===== config.mk =====
export PLATFORM = asap7
export DESIGN_NAME = midi_parser
export DESIGN_NICKNAME = d
export VERILOG_FILES = /design/src/rtl/midi_pkg.sv /design/src/rtl/midi_parser.sv
export SDC_FILE = /design/constraint.sdc
export NUM_CORES = 1
export LEC_CHECK = 0
export BUFFER_PORTS_ARGS = -buffer_cell BUFx4_ASAP7_75t_R
export CORE_MARGIN = 1
export CORE_UTILIZATION = 52
export CORNER = WC
export CTS_BUF_LIST = BUFx2_ASAP7_75t_R BUFx4_ASAP7_75t_R BUFx8_ASAP7_75t_R
export DETAILED_ROUTE_END_ITERATION = 10
export GPL_TIMING_DRIVEN = 0
export PLACE_DENSITY_LB_ADDON = 0.2
export SYNTH_ARGS = -nofsm -noshare
export SYNTH_HDL_FRONTEND = slang
export SYNTH_SLANG_ARGS = --single-unit
export TNS_END_PERCENT = 100

===== constraint.sdc =====
# times in ps, capacitances in fF
create_clock -name CLK -period 390 [get_ports CLK]
set_clock_uncertainty 15 [all_clocks]
set_input_delay 78 -clock CLK [delete_from_list [all_inputs] [get_ports CLK]]
set_output_delay 78 -clock CLK [all_outputs]
set_load 3 [all_outputs]

===== src/rtl/midi_pkg.sv =====
// midi_pkg: shared constants for the MIDI byte parser.
//   - status high-nibble codes used for channel-message decode
//   - lowest real-time status value (0xF8..0xFF are transparent to parsing)
//   - parser FSM state encoding
package midi_pkg;

    localparam logic [3:0] NIB_NOTE_OFF = 4'h8;
    localparam logic [3:0] NIB_NOTE_ON  = 4'h9;
    localparam logic [3:0] NIB_PROG     = 4'hC;
    localparam logic [3:0] NIB_SYSTEM   = 4'hF;
    localparam logic [7:0] REALTIME_MIN = 8'hF8;

    typedef enum logic [2:0] {
        IDLE  = 3'd0,
        KEY   = 3'd1,
        VEL   = 3'd2,
        PROG  = 3'd3,
        SKIP2 = 3'd4,
        SKIP1 = 3'd5
    } state_e;

endpackage


===== src/rtl/midi_parser.sv =====
// midi_parser: decodes a MIDI byte stream for one channel into synth controls.
//   Parameter CHANNEL   : MIDI channel (0-15) accepted; others are skipped.
//   CLK                 : system clock
//   RST                 : asynchronous active-high reset
//   RX_DATA / RX_VALID  : received byte and its one-cycle strobe
//   NOTE_NUM            : note of the last accepted note-on
//   PROGRAM             : last program-change value (waveform select)
//   VELOCITY            : velocity of the last accepted note-on
//   GATE                : high while the current note is held
//   NOTE_TRIG           : one-cycle pulse per accepted note-on
// Build option: define MIDI_RUNNING_STATUS_EN to keep running status, i.e.
// return to the message's first-data state after each completed message.
import midi_pkg::*;

module midi_parser #(
    parameter logic [3:0] CHANNEL = 4'd0
) (
    input  logic       CLK,
    input  logic       RST,
    input  logic [7:0] RX_DATA,
    input  logic       RX_VALID,
    output logic [6:0] NOTE_NUM,
    output logic [6:0] PROGRAM,
    output logic [6:0] VELOCITY,
    output logic       GATE,
    output logic       NOTE_TRIG
);

    state_e     state_q,     state_d;
    logic       note_on_q,   note_on_d;
    logic [6:0] key_q,       key_d;
    logic [6:0] note_num_q,  note_num_d;
    logic [6:0] program_q,   program_d;
    logic [6:0] velocity_q,  velocity_d;
    logic       gate_q,      gate_d;
    logic       note_trig_q, note_trig_d;
`ifdef MIDI_RUNNING_STATUS_EN
    // First-data state of the stored running status; IDLE means none.
    state_e     run_q,       run_d;
`endif
    state_e     done_state;

    // Map a non-real-time status byte to the state expecting its first data byte.
    function automatic state_e decode_status(input logic [7:0] b);
        logic [3:0] hi;
        logic [3:0] ch;
        state_e     s;
        hi = b[7:4];
        ch = b[3:0];
        s  = IDLE;
        if (hi == NIB_NOTE_OFF || hi == NIB_NOTE_ON) begin
            s = (ch == CHANNEL) ? KEY : SKIP2;
        end else if (hi == NIB_PROG) begin
            s = (ch == CHANNEL) ? PROG : SKIP1;
        end else if (hi == NIB_SYSTEM) begin
            s = IDLE;
        end else if (hi == 4'hD) begin
            s = SKIP1;
        end else begin
            s = SKIP2;  // 0xA, 0xB, 0xE
        end
        return s;
    endfunction

    always_comb begin
`ifdef MIDI_RUNNING_STATUS_EN
        done_state = run_q;
`else
        done_state = IDLE;
`endif
    end

    always_comb begin
        state_d     = state_q;
        note_on_d   = note_on_q;
        key_d       = key_q;
        note_num_d  = note_num_q;
        program_d   = program_q;
        velocity_d  = velocity_q;
        gate_d      = gate_q;
        note_trig_d = 1'b0;
`ifdef MIDI_RUNNING_STATUS_EN
        run_d       = run_q;
`endif
        // Real-time bytes fall through untouched, even mid-message.
        if (RX_VALID && (RX_DATA < REALTIME_MIN)) begin
            if (RX_DATA[7]) begin
                // Any status aborts a partial message and starts a new one.
                state_d   = decode_status(RX_DATA);
                note_on_d = (RX_DATA[7:4] == NIB_NOTE_ON);
`ifdef MIDI_RUNNING_STATUS_EN
                run_d     = decode_status(RX_DATA);
`endif
            end else begin
                case (state_q)
                    KEY: begin
                        key_d   = RX_DATA[6:0];
                        state_d = VEL;
                    end
                    VEL: begin
                        if (note_on_q && (RX_DATA[6:0] != 7'd0)) begin
                            note_num_d  = key_q;
                            velocity_d  = RX_DATA[6:0];
                            gate_d      = 1'b1;
                            note_trig_d = 1'b1;
                        end else if (key_q == note_num_q) begin
                            gate_d = 1'b0;
                        end
                        state_d = done_state;
                    end
                    PROG: begin
                        program_d = RX_DATA[6:0];
                        state_d   = done_state;
                    end
                    SKIP2:   state_d = SKIP1;
                    SKIP1:   state_d = done_state;
                    default: state_d = state_q;
                endcase
            end
        end
    end

    always_ff @(posedge CLK or posedge RST) begin
        if (RST) begin
            state_q     <= IDLE;
            note_on_q   <= 1'b0;
            key_q       <= '0;
            note_num_q  <= '0;
            program_q   <= '0;
            velocity_q  <= '0;
            gate_q      <= 1'b0;
            note_trig_q <= 1'b0;
`ifdef MIDI_RUNNING_STATUS_EN
            run_q       <= IDLE;
`endif
        end else begin
            state_q     <= state_d;
            note_on_q   <= note_on_d;
            key_q       <= key_d;
            note_num_q  <= note_num_d;
            program_q   <= program_d;
            velocity_q  <= velocity_d;
            gate_q      <= gate_d;
            note_trig_q <= note_trig_d;
`ifdef MIDI_RUNNING_STATUS_EN
            run_q       <= run_d;
`endif
        end
    end

    assign NOTE_NUM  = note_num_q;
    assign PROGRAM   = program_q;
    assign VELOCITY  = velocity_q;
    assign GATE      = gate_q;
    assign NOTE_TRIG = note_trig_q;

endmodule

# Word-level counts from Yosys, hierarchy flattened
# Cells that the tools add are included.
dict set report word_totals {
  register_bits 34
  out_inout_bits 23
  elab_cells 49
}
dict set report op_classes {
  magnitude_cmp 1
  eq_ne 11
  mux 14
  bitwise 1
  n_reduce_logical 14
}
# op n
set ops {}
lappend ops {{$eq 4x4->1 const B} 5}
lappend ops {{$mux 3} 6}
lappend ops {{$pmux 3 s3} 1}
lappend ops {{$lt 8x8->1 const B} 1}
lappend ops {{$reduce_and 4->1} 2}
lappend ops {{$eq 7x7->1} 1}
lappend ops {{$mux 1} 7}
lappend ops {{$reduce_bool 7->1} 1}
lappend ops {{$eq 3x2->1 const B} 2}
lappend ops {{$eq 3x3->1 const B} 2}
lappend ops {{$reduce_and 3->1} 2}
lappend ops {{$logic_not 4->1} 1}
lappend ops {{$reduce_and 2->1} 2}
lappend ops {{$reduce_bool 4->1} 1}
lappend ops {{$eq 3x1->1 const B} 1}
lappend ops {{$reduce_or 3->1} 1}
lappend ops {{$logic_and 1x1->1} 2}
lappend ops {{$reduce_bool 2->1} 1}
lappend ops {{$logic_or 1x1->1} 1}
lappend ops {{$not 1->1} 1}

# Depth between registers and ports, before layout
dict set report depth {
  ltp_word 6
  mapped_depth 6
}

# Worst setup path before layout
# No wires, ideal clock.
dict set report synth_path {
  kind {reg-to-reg}
  startpoint {reg state_q[1]}
  endpoint {reg key_q[0]}
  setup_time_ps 34.2
  arrival_ps 357.9
  required_time_ps 340.8
  slack_ps -17.1
  stages_incl_launch_ff 7
  cell_sequence {DFFASRHQNx1 > INVx1 > OR5x1 > BUFx2 > BUFx2 > NAND2x1 > OA21x2}
}
dict set report synth_via {
  elab_chain_cells 2
}
# item line_no
set synth_lines {}
lappend synth_lines {{start: declaration} midi_parser.sv:29} ;# state_e state_q, state_d;
lappend synth_lines {{start signal: assignment} midi_parser.sv:137} ;# state_q <= state_d;
lappend synth_lines {{$eq 3x1->1} midi_parser.sv:95} ;# case (state_q)
lappend synth_lines {{$reduce_and 3->1 (no line)} -}
lappend synth_lines {{end signal: assignment} midi_parser.sv:139} ;# key_q <= key_d;
lappend synth_lines {{end: declaration} midi_parser.sv:31} ;# logic [6:0] key_q, key_d;
# Every way passes these cells.
# A chain may end at the register's enable or synchronous reset.

# Worst setup path after layout
dict set report layout_path {
  startpoint {reg state_q[0]}
  endpoint {reg key_q[2]}
}
# Same word-level chain as after synthesis.

==> results.toml <==
[logic_synthesis]
ys_async_sr_fraction_pct = 100
synth-seq-cells = 34
synth.top_cell.area_share_pct = 49.9
synth_cells = 179
avgSynthCellArea_um2 = 0.144
synthTopCellsByArea = "DFFASRHQNx1 (50%), OA21x2 (11%), INVx1 (5.4%), NAND2x1 (5.1%), XOR2x2 (4.3%)"
ys_seq_area_share_pct = 49.9
synth_common_cells = "DFFASRHQNx1 (34), INVx1 (32), OA21x2 (28)"
synth_top_area_cell = "DFFASRHQNx1"
ys_types = 26
yosysWarningCount = 1
yosysMostFrequentCell = "DFFASRHQNx1"
syn_area_um2 = 25.8
synth_flop_cell = "DFFASRHQNx1"

[grt]
grtUsageTotal_pct = 7.96
busiest_layer = "M2"
overflow = 0
grt_util_m3_pct = 15.7
grt_pass1_wl_um = 807
m2_usage_pct = 17.4
grt_pass1_vias = 1828
grt_max_degree = 22
m4_usage_pct = 3.00

[hold_path]
min_path_type = "input pin to asynchronous set/reset pin"

[power]
power_w = 0.000325
leakage_nw = 374
ir_worst_vdd_v = 0.00199
power.density_nw_per_um2 = 9550

[routing]
avgViaCountPerCell = 6.04
drc = 0
drtIter0Drc = 66
ant_nets = 0
num_vias = 1890
dr.pass1.iters = 2
wirelength_um = 496
wire_per_inst_um = 1.58

[clock_network]
cts_buffers = 5
cts_buffer_depth = 2
clock_sink_count = 34
htree_levels = 2
cts.clk_slew.worst_paths_ps = 50
clk-insertion-delay-late_ps = 77
hold_buffers = 0
cts_tree = "built"
cts_root_buffer = "BUFx2"

[critical_path]
critPathMaxFanout = 14
r2r_slack_ps = 3
cp_cell_sequence = "BUFx3 -> OR5x1 -> BUFx3 -> NAND2x1 -> OA21x2"
crit_top_cell = "BUFx3"
path_class = "flip-flop to flip-flop"
critPathBufInv = 2
worst_path_max_delay_cell = "DFFASRHQNx1"
cp.arrival_ps = 421
cp_top_family = "flip-flops"
critPathCaptureType = "flip-flop"
max_stage_delay_ps = 119
start_kind = "flip-flop"
cp.required_ps = 424

[sta]
drv_slew = 0
worst_slew_margin_rel_pct = 68.7
timing.final.crit_share_pct = 99.1
worst_slew_pin_slew_ps = 100
hold_viol_final = 0
fin_crit_ps = 387
finalSetupViolCount = 0
max_freq_mhz = 2590

[die]
die_w_um = 9.05
placementRows = 25
ios = 34
initial_core_util_pct = 54.5
dieArea_um2 = 81.9
die_height_um = 9.05
coreArea_um2 = 47.4

[placement]
io_buffer_count = 30
finalWeightedCongestion = 0.491
dpl_cell_area_um2 = 32.1
dpl.hpwl_um = 353

[layout]
post-route-util_pct = 71.8
drive_gt1_share_pct = 41.8
n_antenna_cell = 0
nets = 273
synthToLayoutAreaGrowth_pct = 31.8
fin_area_um2 = 34.0

[run_status]
status = "completed"

[job]
maxCapViolations = 0
cell type report:
cell class	instances	area (µm²)
flip-flops and latches	34	12.9
repair buffers	45	4.58
tie cells	34	1.49
multi-input cells	100	10.5
clock buffers	7	0.510
fillers	247	13.3
clock inverters	1	0.0729
plain buffers	10	1.15
inverters	32	1.43
well taps	50	1.46
power by group:
group	switching, W	total (W)	internal [W]
Sequential	0.0000227	0.000137	0.000114
Clock	0.0000261	0.0000411	0.0000150
Combinational	0.0000606	0.000148	0.0000866
Total	0.000109	0.000325	0.000215
sequential cells by signal, indices dropped and copies added (netlist names):
name,flops
GATE,1
NOTE_NUM,7
NOTE_TRIG,1
PROGRAM,7
VELOCITY,7
key_q,7
note_on_q,1
state_q,3
per-stage QoR:
step	setup TNS [ps]	setup slack, ps	hold slack (ps)	std cells
finish	0	3.38	8.47	313
global placement	-587	-54.1	82.3	292
detailed placement	-598	-55.7	84.2	293
floorplan	0	2.58	76.5	212
global route	-1.56	-0.896	6.25	313
CTS	0	3.15	9.34	307
worst register-to-register path: cells and delay by family (launching register included):
kind / cells / stage delay, ps
DFF: 1 / 119
and+or+nand+nor: 2 / 95
buffers and inverters: 2 / 94
AOI/OAI and AO/OA: 1 / 36
timing repair:
action                                  CTS  global route
endpoints found under the setup margin   17            17
gates cloned                              0             0
pin swaps                                 0             1
setup buffers                             8             6
gates resized for setup                   4             3
per-layer routing:
layer,wire [µm],vias up
M3,248,101
M5,20,0
M6,0,0
M2,181,1054
M1,-,716
M7,0,-
M4,46,19
cells by family (layout without fill, tap and decap cells):
| group | after synthesis | in the layout | synth area share, % |
|---|---|---|---|
| AO/OA/AOI/OAI | 45 | 45 | 18.4 |
| other | 1 | 34 | 0.169 |
| buffers and inverters | 44 | 95 | 9.42 |
| XOR/XNOR | 7 | 7 | 4.35 |
| AND/OR/NAND/NOR | 48 | 48 | 17.8 |
| flip-flops | 34 | 34 | 49.9 |
final timing paths:
kind	start	endpoint	cells past startpoint
hold reg to reg	key_q[6]	NOTE_NUM[6]	1
setup / recovery	state_q[0]	key_q[2]	5
hold / removal	RST	PROGRAM[6]	2
min in group CLK	RX_DATA[1]	PROGRAM[1]	2
setup reg to reg	state_q[0]	key_q[2]	5
max in group asynchronous	RST	NOTE_NUM[4]	3
layout by cell type, fill, tap and decap left out, types with 3 or more instances in the layout:
cell	count
INVx1	30
BUFx6f	6
BUFx2	22
OR3x1	12
OA211x2	4
AO21x1	4
AND2x2	3
BUFx4	30
OR4x1	3
XOR2x2	7
TIEHIx1	34
DFFASRHQNx1	34
OR5x1	3
NOR2x1	3
NAND2x1	15
AOI21x1	7
OA21x2	28
Power figures use the tool's default switching activity.
